### src/rtl/alu_mc.sv
`default_nettype none
// +------------------------------------------------------------------+
// | alu_mc : multi-cycle ALU, single-cycle logic/arith, iterative    |
// |          unsigned MUL (shift-add) and DIV (restoring).  rev 1.0  |
// +------------------------------------------------------------------+
module alu_mc #(
  parameter int N = 32
) (
  input  logic         clk,
  input  logic         rst_n,
  input  logic         start,
  input  logic [2:0]   opcode,
  input  logic [N-1:0] operandA,
  input  logic [N-1:0] operandB,
  output logic         busy,
  output logic         done,
  output logic [N-1:0] result,
  output logic         C_Flag,
  output logic         O_Flag,
  output logic         N_Flag,
  output logic         Z_Flag
);

  localparam int LW = $clog2(N);

  typedef enum logic [0:0] {
    S_IDLE = 1'b0,
    S_ITER = 1'b1
  } state_t;

  state_t         r_state, w_state_nxt;
  logic [LW-1:0]  r_cnt;
  logic           r_is_div;
  logic [N-1:0]   r_a, r_b;
  logic [2*N-1:0] r_p;
  logic [N-1:0]   r_res;
  logic           r_done, r_c, r_o, r_n, r_z;

  logic           w_accept, w_iter_op, w_last;
  logic [N:0]     w_add, w_sub, w_shl;
  logic [N-1:0]   w_res_s;
  logic           w_c_s, w_o_s;
  logic [N:0]     w_msum, w_rsh, w_rdiff;
  logic [2*N-1:0] w_mul_nxt, w_div_nxt, w_p_nxt;
  logic [N-1:0]   w_fin_res;
  logic           w_fin_c, w_fin_o;

  assign w_accept  = start && (r_state == S_IDLE);
  assign w_iter_op = (opcode[2:1] == 2'b11);
  assign w_last    = (r_cnt == LW'(N-1));

  assign w_add = {1'b0, operandA} + {1'b0, operandB};
  assign w_sub = {1'b0, operandA} - {1'b0, operandB};
  // One extra bit on top catches the last bit shifted out.
  assign w_shl = {1'b0, operandA} << operandB[LW-1:0];

  always_comb begin
    w_res_s = '0;
    w_c_s   = 1'b0;
    w_o_s   = 1'b0;
    case (opcode)
      3'b000: begin
        w_res_s = w_add[N-1:0];
        w_c_s   = w_add[N];
        w_o_s   = (operandA[N-1] == operandB[N-1]) && (w_add[N-1] != operandA[N-1]);
      end
      3'b001: begin
        w_res_s = w_sub[N-1:0];
        w_c_s   = ~w_sub[N];
        w_o_s   = (operandA[N-1] != operandB[N-1]) && (w_sub[N-1] != operandA[N-1]);
      end
      3'b010:  w_res_s = operandA & operandB;
      3'b011:  w_res_s = operandA | operandB;
      3'b100:  w_res_s = operandA ^ operandB;
      3'b101: begin
        w_res_s = w_shl[N-1:0];
        w_c_s   = w_shl[N];
      end
      default: w_res_s = '0;
    endcase
  end

  // MUL: r_p = {partial high, multiplier shifting out}; DIV: r_p = {remainder, quotient}.
  assign w_msum    = {1'b0, r_p[2*N-1:N]} + (r_p[0] ? {1'b0, r_a} : {(N+1){1'b0}});
  assign w_mul_nxt = {w_msum, r_p[N-1:1]};
  assign w_rsh     = {r_p[2*N-1:N], r_p[N-1]};
  assign w_rdiff   = w_rsh - {1'b0, r_b};
  assign w_div_nxt = w_rdiff[N] ? {w_rsh[N-1:0],   r_p[N-2:0], 1'b0}
                                : {w_rdiff[N-1:0], r_p[N-2:0], 1'b1};
  assign w_p_nxt   = r_is_div ? w_div_nxt : w_mul_nxt;

  always_comb begin
    w_fin_res = w_res_s;
    w_fin_c   = w_c_s;
    w_fin_o   = w_o_s;
    if (r_state == S_ITER) begin
      w_fin_res = w_p_nxt[N-1:0];
      w_fin_c   = r_is_div ? 1'b0 : |w_mul_nxt[2*N-1:N];
      w_fin_o   = r_is_div && (r_b == '0);
    end
  end

  always_ff @(posedge clk or negedge rst_n) begin
    if (!rst_n) r_state <= S_IDLE;
    else        r_state <= w_state_nxt;
  end

  always_comb begin
    w_state_nxt = r_state;
    case (r_state)
      S_IDLE:  if (w_accept && w_iter_op) w_state_nxt = S_ITER;
      S_ITER:  if (w_last)                w_state_nxt = S_IDLE;
      default: w_state_nxt = S_IDLE;
    endcase
  end

  always_ff @(posedge clk or negedge rst_n) begin
    if (!rst_n) begin
      r_cnt    <= '0;
      r_is_div <= 1'b0;
      r_a      <= '0;
      r_b      <= '0;
      r_p      <= '0;
      r_res    <= '0;
      r_done   <= 1'b0;
      r_c      <= 1'b0;
      r_o      <= 1'b0;
      r_n      <= 1'b0;
      r_z      <= 1'b0;
    end else begin
      r_done <= 1'b0;
      if (r_state == S_ITER) begin
        r_p   <= w_p_nxt;
        r_cnt <= r_cnt + LW'(1);
      end else if (w_accept && w_iter_op) begin
        r_cnt    <= '0;
        r_is_div <= opcode[0];
        r_a      <= operandA;
        r_b      <= operandB;
        r_p      <= {{N{1'b0}}, (opcode[0] ? operandA : operandB)};
      end
      if ((r_state == S_ITER && w_last) || (w_accept && !w_iter_op)) begin
        r_res  <= w_fin_res;
        r_c    <= w_fin_c;
        r_o    <= w_fin_o;
        r_n    <= w_fin_res[N-1];
        r_z    <= (w_fin_res == '0);
        r_done <= 1'b1;
      end
    end
  end

  assign busy   = (r_state == S_ITER);
  assign done   = r_done;
  assign result = r_res;
  assign C_Flag = r_c;
  assign O_Flag = r_o;
  assign N_Flag = r_n;
  assign Z_Flag = r_z;

endmodule
`default_nettype wire

### config.mk
export PLATFORM = ihp-sg13g2
export DESIGN_NAME = alu_mc
export DESIGN_NICKNAME = d
export VERILOG_FILES = /design/src/rtl/alu_mc.sv
export SDC_FILE = /design/constraint.sdc
export NUM_CORES = 1
export LEC_CHECK = 0
export CORE_MARGIN = 35
export CORE_UTILIZATION = 55
export CTS_BUF_LIST = sg13g2_buf_8
export DETAILED_ROUTE_END_ITERATION = 7
export DONT_BUFFER_PORTS = 1
export MAX_ROUTING_LAYER = Metal4
export PLACE_DENSITY = 0.81
export SYNTH_ARGS = -nofsm -noshare
export SYNTH_HDL_FRONTEND = slang
export SYNTH_SLANG_ARGS = --single-unit
### constraint.sdc
create_clock -name clk -period 4.4 [get_ports clk]
set_clock_uncertainty 0.2 [all_clocks]
set_input_delay 0.22 -clock clk [delete_from_list [all_inputs] [get_ports clk]]
set_output_delay 0.22 -clock clk [all_outputs]
set_load 0.02 [all_outputs]
Yosys cells after proc, flatten, opt, wreduce, memory -nomap -nowiden
Index checks and enable logic that the tools add are counted.
Cells by class
  muxes and demuxes: 19
  shifts and indexed selects: 1
  eq/ne operators: 11
  reduce and logical (&&, ||, !) cells: 15
  add/subtract/negate cells: 5
  bitwise operators: 5
Operators with widths (number)
  two-way mux 64 bit: 4
  case mux 32 bit (6 select lines): 1
  two-way mux 32 bit: 3
  adder 32 x 32 -> 33 bit: 2
  logical NOT 32 bit: 2
  left shift 32 x 5 -> 33 bit: 1
  subtractor 32 x 32 -> 33 bit: 1
  subtractor 33 x 32 -> 33 bit: 1
  AND 32 bit: 1
  bitwise OR 32 bit: 1
  OR reduction 32 bit: 1
  bitwise XOR 32 bit: 1
  two-way mux 5 bit: 2
  logical AND 1 bit: 7
  equality test 3 x 2 -> 1 bit, second input constant: 2
  equality test 3 bit, second input constant: 2
  two-way mux 1 bit: 6
  adder 5 x 1 -> 5 bit, second input constant: 1
  equality test 5 bit, second input constant: 1
  case mux 1 bit (2 select lines): 2
  equality test 3 x 1 -> 1 bit, second input constant: 1
  logical NOT 3 bit: 1
  inequality test 1 bit: 3
  case mux 1 bit (3 select lines): 1
  other kinds (7): 8
Word-level totals
  bits in registers: 172
  input port bits: 70
  output and inout bits: 38
  logic and storage cells: 68

Depth between registers and ports, before layout
Gate-level depths: netlist (run 1).
  depth in word-level cells: 5
  gate-level depth with buffers: 24

Worst setup path after synthesis (run 1)
Ideal clock, no wire load.
  path kind: input -> register
  from: input port operandB[7]
  to: register r_z (netlist: Z_Flag)
  arrival time: 2561 ps
  stages: 23
  buffers on the path: 8
  data required time: 4081 ps
  path slack: 1520 ps
  path through: buf_4 -> xor2_1 -> buf_1 -> or4_1 -> buf_1 -> nand2_1 -> and3_1 -> buf_4 -> a221oi_1 -> buf_8 -> o21ai_1 -> nand3_1 -> buf_4 -> a221oi_1 -> o21ai_1 -> o21ai_1 -> buf_2 -> o21ai_1 -> buf_4 -> a21o_1 -> a221oi_1 -> nor4_1 -> a21o_1
Between the ends
  cells in the longest elaborated chain, start to end: 4
  elaborated cells between the ends (all ways): 8
  classes of those cells: add/sub (2); mux (2); bitwise (3); reduce/logical (1)
RTL lines
  from (decl): line 14  | input logic [N-1:0] operandB,
  subtractor 32 x 32 -> 33 bit, or another cell as far along: line 53  | assign w_sub = {1'b0, operandA} - {1'b0, operandB};
  case mux 32 bit (6 select lines) *: line 61  | case (opcode)
  two-way mux 32 bit *: line 96  | if (r_state == S_ITER) begin
  logical NOT 32 bit *: line 147  | r_z <= (w_fin_res == '0);
  to (signal assigned): line 147
  to (decl): line 37  | logic r_done, r_c, r_o, r_n, r_z;
Every way passes the cells marked *; elsewhere a longest branch is shown, timed or not.
A chain may end at the register's enable or synchronous reset.

Worst setup path in the final report (run 1)
  from: register r_p[31]
  to: register r_p[48]
Between the ends
  cells in the longest elaborated chain, start to end: 4
RTL lines
  from (decl): line 35  | logic [2*N-1:0] r_p;
  from (signal assigned): line 133  | r_p <= w_p_nxt;
  from (signal assigned): line 140  | r_p <= {{N{1'b0}}, (opcode[0] ? operandA : operandB)};
  subtractor 33 x 32 -> 33 bit: line 87  | assign w_rdiff = w_rsh - {1'b0, r_b};
  two-way mux 64 bit: line 88  | assign w_div_nxt = w_rdiff[N] ? {w_rsh[N-1:0], r_p[N-2:0], 1'b0}
  two-way mux 64 bit: line 90  | assign w_p_nxt = r_is_div ? w_div_nxt : w_mul_nxt;
  two-way mux 64 bit: line 132  | if (r_state == S_ITER) begin
No other way between the ends.

==> out/results.ini, run 1 <==
[clock_tree]
clk_latency_ns = 0.32
cts_resized = 0
clock-sinks = 171
clk_path_buf_depth = 3
cts_tree = built
cts_root_buf = buf_8
cts_buffers = 49
cts.htree.levels = 5
clk_pin_slew_ns = 0.03

[floorplan]
core_sq_um = 63600
dieArea_sq_um = 106000
ios = 108
die_width_um = 325
rows = 66
die_y_um = 325
num_tap_cells = 0
initial_core_util = 0.562

[critical_path]
cp.arrival_ns = 3.61
worst_ep_required_time_ns = 4.38
cpLargestDelayFamily = compound AO/OA/AOI/OAI gates
path_buf_inv = 2
cp_slowest_cell = dfrbpq_1
critPathMaxStageDelay_ns = 0.26
crit_chain = nor2b_1 -> a221oi_1 -> o21ai_1 -> nor3_1 -> or4_2 -> nand4_1 -> a21o_1 -> o21ai_1 -> a221oi_1 -> o21ai_1 -> nand4_1 -> mux2_1 -> and2_1 -> buf_1 -> buf_1 -> nor2_1 -> xnor2_1 -> o21ai_1
critPathMaxFanout = 8
cp_common_cell = o21ai_1
cp-start-kind = register
end_kind = register
setup.worst_path.class = register to register

[cells_and_area]
fin_cells = 2832
area_growth_syn_to_layout_pct = 0.630
finalNetCount = 2877
drive_gt1_frac = 0.0210
final_common_cell = o21ai_1
most-common-layout-cells = 348 x o21ai_1, 316 x nand2_1, 240 x a21oi_1

[synthesis]
synth_cells = 2933
syn_nets = 3003
ys_seq_area_frac = 0.234
synth_cell_type_count = 37
ys_seq_elements = 171
synthMuxAreaShare = 0.0962
synth_area_sq_um = 35700
synth-simple-area-share = 0.264
synthXorXnorAreaFrac = 0.0694
syn_area_per_cell_sq_um = 12.2
synth_comb_area_leader = simple AND/OR/NAND/NOR gates
synth_compound_area_frac = 0.226
yosys_warnings = 1

[timing]
drv_fanout = 1
fmax_mhz = 276
tightestPinTransition_ns = 0.613
setup_viol = 0
timing.setup.tns_ns = 0
maxSlewViolCount = 0
fin_crit_ns = 3.63
finalHoldViolations = 94
fin_crit_sh = 0.824
fin_hold_ws_ns = -0.130
slew_headroom = 0.756
rsz0062_at_grt = false

[routing]
drcViolationCount = 0
routed_wl_um = 99900
ant_nets = 0
drtPass1Iterations = 6
routedWlPerCell_um = 35.3
vias = 21900
viasPerCell = 7.74
drt_iter0_drc = 2612

[global_routing]
grt_max_degree = 172
grt_pass1_vias = 19600
grt_pass1_wl_um = 147000
antenna_found_initial = 1
grt_usage = 0.162
grt-ovfl-total = 0

[power_and_ir_drop]
peakVddDrop_v = 0.00554
powerDensity_nw_per_um2 = 296
leakagePower_nw = 1910
p_total_mw = 10.6

[placement]
dp_hpwl_um = 75500
gp_congestion = 0.704
port_buffers = 0
place_inst = 2687

[outcome]
violations = hold timing, fanout limit
outcome = finished with violations

[hold_path]
hp-class = input port to async pin

[job]
drv_cap = 0

## per-layer routing
metal   vias to the layer above  wire (um)  global-route usage
Metal1                     9959          -                   -
Metal2                    10300      43500               0.284
Metal3                     1654      45200               0.189
Metal4                        0      11200             0.00596
Metal5                        -          0                   -
## logic make-up after synthesis
| logic type | count (synthesis) |
|---|---|
| mux | 184 |
| buf+inv | 511 |
| compound gates | 805 |
| flops | 171 |
| simple gates | 1091 |
| xor+xnor | 171 |
## report_power, final
group	total (mW)	switching, mW	internal, mW
clock	1.34	0.519	0.824
sequential	4.01	0.796	3.21
combinational	5.28	3.11	2.17
total	10.6	4.43	6.21
## worst paths after layout
path,slack [ns],end,cells after the start,from
worst max-delay path,0.77,r_p[48],18,r_p[31]
worst min-delay path,-0.13,r_a[13],0,rst_n
worst max register to register,0.77,r_p[48],18,r_p[31]
worst min register to register,0.10,r_p[17],2,r_p[17]
max in group asynchronous,3.63,r_p[40],1,rst_n
min in group clk,-0.02,r_p[15],3,opcode[0]
## synth_stat cells (all sizes together)
master,n,share of area
a221oi,81,0.033
and3,26,0.0092
dfrbpq,171,0.23
a22oi,78,0.024
inv,115,0.018
and2,63,0.016
xor2,53,0.022
xnor2,118,0.048
nor2b,47,0.012
and4,7,0.0028
or2,37,0.0094
mux4,5,0.0053
a21o,58,0.021
nand4,35,0.011
nand3,99,0.025
buf,396,0.092
nand2,317,0.064
nand2b,87,0.022
nand3b,20,0.0071
mux2,179,0.091
o21ai,348,0.088
or3,12,0.0043
nor4,37,0.012
nor2,224,0.046
nor3,66,0.017
or4,14,0.0057
a21oi,240,0.061
## stage by stage
step	area, sq um	worst slack, ns	util
after floorplan	35700	1.52	-
after global placement	33500	0.923	0.527
after detailed placement	33500	0.795	0.527
after CTS	35900	0.873	0.564
after global routing	35900	0.446	0.564
final	36000	0.774	0.566
## state kept, by name, indices dropped and copies added (netlist names)
name,count
r_is_div,1
Z_Flag,1
done,1
r_p,64
r_cnt,5
C_Flag,1
busy,1
O_Flag,1
result,32
r_b,32
r_a,32
## cell type report
type / count / area (sq um)
Clock inverter: 11 / 59.9
Antenna cell: 16 / 87.1
Sequential cell: 171 / 8380
Fill cell: 3561 / 27600
Multi-Input combinational cell: 2251 / 23400
Inverter: 115 / 630
Timing Repair Buffer: 219 / 2220
Clock buffer: 49 / 1160
## worst register-to-register path, stage by stage (launching register included)
cell and delay, ns:
dfrbpq_1 0.26, nor2b_1 0.12, a221oi_1 0.25, o21ai_1 0.20, nor3_1 0.14, or4_2 0.14
nand4_1 0.20, a21o_1 0.20, o21ai_1 0.06, a221oi_1 0.24, o21ai_1 0.21, nand4_1 0.24
mux2_1 0.19, and2_1 0.17, buf_1 0.20, buf_1 0.20, nor2_1 0.08, xnor2_1 0.10
o21ai_1 0.09
## repair_timing
| item | in CTS | in global routing |
|---|---|---|
| hold buffers | 68 | 1 |
| setup buffers | 0 | 0 |
| endpoints found under the hold margin | 92 | 5 |
(Power assumes the default switching activity.)
==> run 2: changes to the inputs <==
clock period = 3.4 ns   (was 4.4 ns; I/O delays follow)
==> out/results.ini, run 2 (synthesis gave the netlist of run 1 again) <==
[cells_and_area]
final_common_cell = o21ai_1
finalNetCount = 2929
fin_cells = 2886
drive_gt1_frac = 0.0265
largest_reg_flops = 64
area_growth_syn_to_layout_pct = 2.04
top_register = r_p
most-common-layout-cells = 348 x o21ai_1, 316 x nand2_1, 240 x a21oi_1
nFillCells = 3540

[placement]
pre_cts_slack_ns = 0.0485
gp_congestion = 0.655
place_inst = 2723
dp_hpwl_um = 76200
port_buffers = 0

[clock_tree]
cts.htree.levels = 5
cts_tree = built
clk_pin_slew_ns = 0.03
clock-sinks = 171
cts_root_buf = buf_8
clk_path_buf_depth = 3
cts_buffers = 49
clk_latency_ns = 0.32

[timing]
timing.setup.tns_ns = 0
tightestPinTransition_ns = 0.514
maxSlewViolCount = 0
slew_headroom = 0.795
setup_viol = 0
finalHoldViolations = 127
drv_fanout = 1
fin_hold_ws_ns = -0.171
setup_slack_ns = 0.0352
fin_crit_sh = 0.990
fmax_mhz = 297
fin_crit_ns = 3.36

[floorplan]
initial_core_util = 0.562
core_sq_um = 63600
rows = 66
ios = 108
die_width_um = 325
die_y_um = 325
num_tap_cells = 0
dieArea_sq_um = 106000

[global_routing]
grt_pass1_vias = 19900
antenna_found_initial = 1
grt_usage = 0.163
grt_max_degree = 171
grt-ovfl-total = 0
grt_pass1_wl_um = 148000

[critical_path]
r2r-end = r_p[56]
reg2reg_depth = 19
critPathMaxStageDelay_ns = 0.45
cp_common_cell = a221oi_1
cp_slowest_cell = dlygate4sd3_1
worst_ep_required_time_ns = 3.39
crit_chain = dlygate4sd3_1 -> inv_1 -> nor2_1 -> a21oi_1 -> a221oi_1 -> nor2_2 -> a221oi_1 -> buf_2 -> nor3_1 -> nor3_2 -> a221oi_1 -> o21ai_1 -> o21ai_1 -> o21ai_1 -> a21o_1 -> a221oi_1 -> nor4_1 -> a21o_1
setup.worst_path.class = input port to register
critPathMaxFanout = 5
end_kind = register
r2r_setup_slack_ns = 0.22
reg2reg_from = r_p[47]
cp.arrival_ns = 3.36
cp-start-kind = input port

[routing]
drtPass1Iterations = 8
routedWlPerCell_um = 35.1
routed_wl_um = 101000
drcViolationCount = 0
drt_iter0_drc = 2470
vias = 22200
viasPerCell = 7.70
ant_nets = 0

[power_and_ir_drop]
powerDensity_nw_per_um2 = 381
p_total_mw = 13.9
peakVddDrop_v = 0.0110
leakagePower_nw = 1890

[hold_path]
hp-class = input port to async pin

[job]
drv_cap = 0

[outcome]
outcome = finished with violations
violations = hold timing, fanout limit

## run 2: power by group
part / switching (mW) / internal [mW]
combinational: 4.10 / 2.93
sequential: 0.992 / 4.16
clock: 0.651 / 1.07
## run 2: metrics by stage
| step | util | cell area [sq um] |
|---|---|---|
| after floorplan | - | 35700 |
| after global placement | 0.532 | 33800 |
| after detailed placement | 0.532 | 33800 |
| after CTS | 0.571 | 36300 |
| after global routing | 0.572 | 36400 |
| final | 0.574 | 36500 |
## run 2: worst max path at each step
stage                            start  endpoint  slack (ns)  cells after the start
after detailed placement       r_p[32]   r_p[33]        0.05                     17
final                     operandB[17]    Z_Flag        0.04                     18
after global routing      operandB[16]    Z_Flag       -0.04                     18
after global placement     operandB[0]    Z_Flag        0.16                     16
after CTS                 operandB[17]    Z_Flag        0.06                     17
after floorplan            operandB[7]    Z_Flag        0.57                     23
## run 2: layout make-up
class / instances / area, sq um / share of cell area
Antenna cell: 18 / 98.0 / 0.00269
Clock buffer: 49 / 1160 / 0.0317
Timing Repair Buffer: 271 / 2710 / 0.0742
Sequential cell: 171 / 8380 / 0.230
Clock inverter: 11 / 59.9 / 0.00164
Multi-Input combinational cell: 2251 / 23400 / 0.643
Inverter: 115 / 630 / 0.0173
## run 2: what timing repair did
item | CTS | global route
endpoints found under the setup margin | 6 | 35
hold buffers | 74 | 0
pin swaps | 2 | 7
setup buffers | 3 | 7
gates resized for setup | 0 | 3
hold endpoints to repair | 100 | 0
## run 2: worst max-delay path: cells and delay by family
kind                   cells  cell delay [ns]
buffers and inverters      3             0.71
AOI/OAI and AO/OA         10             1.82
and+or+nand+nor            5             0.65
## run 2: metal layers
layer,global-route usage,up-vias,wire [um]
Metal1,-,10100,-
Metal2,0.275,10300,43000
Metal3,0.187,1892,45100
Metal4,0.0209,0,13200
Metal5,-,-,0
==> run 3: changes to the inputs <==
CTS_BUF_LIST = not set   (was sg13g2_buf_8)
clock period = 3.98 ns   (was 3.4 ns; I/O delays follow)
==> out/results.ini, run 3 (synthesis gave the netlist of run 1 again) <==
[critical_path]
worst_ep_required_time_ns = 4.04
cp.arrival_ns = 3.69
setup.worst_path.class = input port to register
cp-start-kind = input port
critPathMaxFanout = 9
reg2reg_depth = 17
end_kind = register

[floorplan]
dieArea_sq_um = 106000
initial_core_util = 0.562
rows = 66
core_sq_um = 63600
num_tap_cells = 0
die_y_um = 325
ios = 108
die_width_um = 325

[cells_and_area]
most-common-layout-cells = 348 x o21ai_1, 316 x nand2_1, 240 x a21oi_1
final_common_cell = o21ai_1
top_register = r_p
drive_gt1_frac = 0.0208
finalNetCount = 2891
area_growth_syn_to_layout_pct = 2.16
multi_input_area_sq_um = 23400
nFillCells = 3483
largest_reg_flops = 64
seq_area_sq_um = 8380

[timing]
maxSlewViolCount = 0
fin_crit_sh = 0.912
finalHoldViolations = 97
fin_hold_ws_ns = -0.202
drv_fanout = 1
timing.setup.tns_ns = 0
setup_viol = 0
tightestPinTransition_ns = 0.536
rsz0062_at_grt = false
fin_crit_ns = 3.63
fmax_mhz = 276
slew_headroom = 0.786

[clock_tree]
clk_path_buf_depth = 3
cts_buffers = 49
cts_resized = 0
clk_latency_ns = 0.38
cts.htree.levels = 5
cts_root_buf = buf_8
clk_pin_slew_ns = 0.03
postCtsSetupRepairBufs = 0
clock-sinks = 171
cts_tree = built

[power_and_ir_drop]
peakVddDrop_v = 0.00700
p_total_mw = 12.1
powerDensity_nw_per_um2 = 331
leakagePower_nw = 1900

[routing]
vias = 22100
routed_wl_um = 102000
drcViolationCount = 0
wl_metal3_um = 45800
viasPerCell = 7.71
drt_iter0_drc = 2458
routedWlPerCell_um = 35.5
dr_wl_metal4_um = 12500
drtPass1Iterations = 5
ant_nets = 0
wl_metal2_um = 43300

[global_routing]
grt_max_degree = 150
grt_pass1_vias = 19800
grt_usage = 0.163
antenna_found_initial = 4
grt_pass1_wl_um = 148000
grt-ovfl-total = 0

[placement]
dp_hpwl_um = 75000
port_buffers = 0
gp_congestion = 0.638

[job]
drv_cap = 0

[outcome]
violations = hold timing, fanout limit
outcome = finished with violations

[hold_path]
hp-class = input port to async pin

==> run 3: critical path: stages <==
cell and delay [ns]:
dlygate4sd3_1 0.42, inv_1 0.09, nor2_1 0.11, a21oi_1 0.13, a221oi_1 0.24, nor2_2 0.09
a221oi_1 0.44, nor3_1 0.17, nor3_2 0.20, a221oi_1 0.17, o21ai_1 0.23, o21ai_1 0.25
o21ai_1 0.25, a21o_1 0.17, a221oi_1 0.13, nor4_1 0.24, a21o_1 0.16
==> run 3: cell type report <==
class	instances	share of cell area
antenna	29	0.00432
clock buffer	49	0.0412
clock inverter	11	0.00164
inverter	115	0.0172
multi-input combinational	2251	0.642
sequential	171	0.229
timing repair buffer	233	0.0642
==> run 3: metrics by stage <==
stage / area (sq um) / cells / hold slack [ns] / worst slack [ns] / util
finish: 36500 / 2859 / -0.202 / 0.351 / 0.574
global route: 36400 / 2844 / 0.00404 / 0.171 / 0.573
CTS: 36300 / 2822 / 0.00251 / 0.498 / 0.571
detailed placement: 33600 / 2690 / 0.0877 / 0.365 / 0.528
global placement: 33600 / 2690 / 0.0833 / 0.493 / 0.528
floorplan: 35700 / 2933 / 0.0698 / 1.12 / -
==> run 3: layer usage <==
metal / vias to the layer above / part of all wire / global-route usage
Metal5: - / 0 / -
Metal4: 0 / 0.12 / 0.0114
Metal3: 1817 / 0.45 / 0.191
Metal2: 10200 / 0.43 / 0.281
Metal1: 9998 / - / -
==> run 3: repair_timing <==
action | CTS | global route
setup endpoints to repair | 0 | 0
hold buffers | 72 | 0
hold endpoints to repair | 110 | 0
==> run 3: worst paths after layout <==
check                      slack (ns)          from   endpoint
setup / recovery                 0.35  operandB[16]     Z_Flag
hold / removal                  -0.20         rst_n    r_p[35]
setup reg to reg                 0.50       r_p[32]    r_p[56]
hold reg to reg                  0.10       r_p[12]    r_p[12]
max in group asynchronous        2.99         rst_n  result[5]
min in group clk                -0.04     opcode[0]    r_p[24]
==> run 3: report_power, final <==
group	switching [mW]	internal (mW)	total, mW
logic	3.46	2.40	5.86
registers	0.856	3.55	4.41
clock network	0.607	1.20	1.81
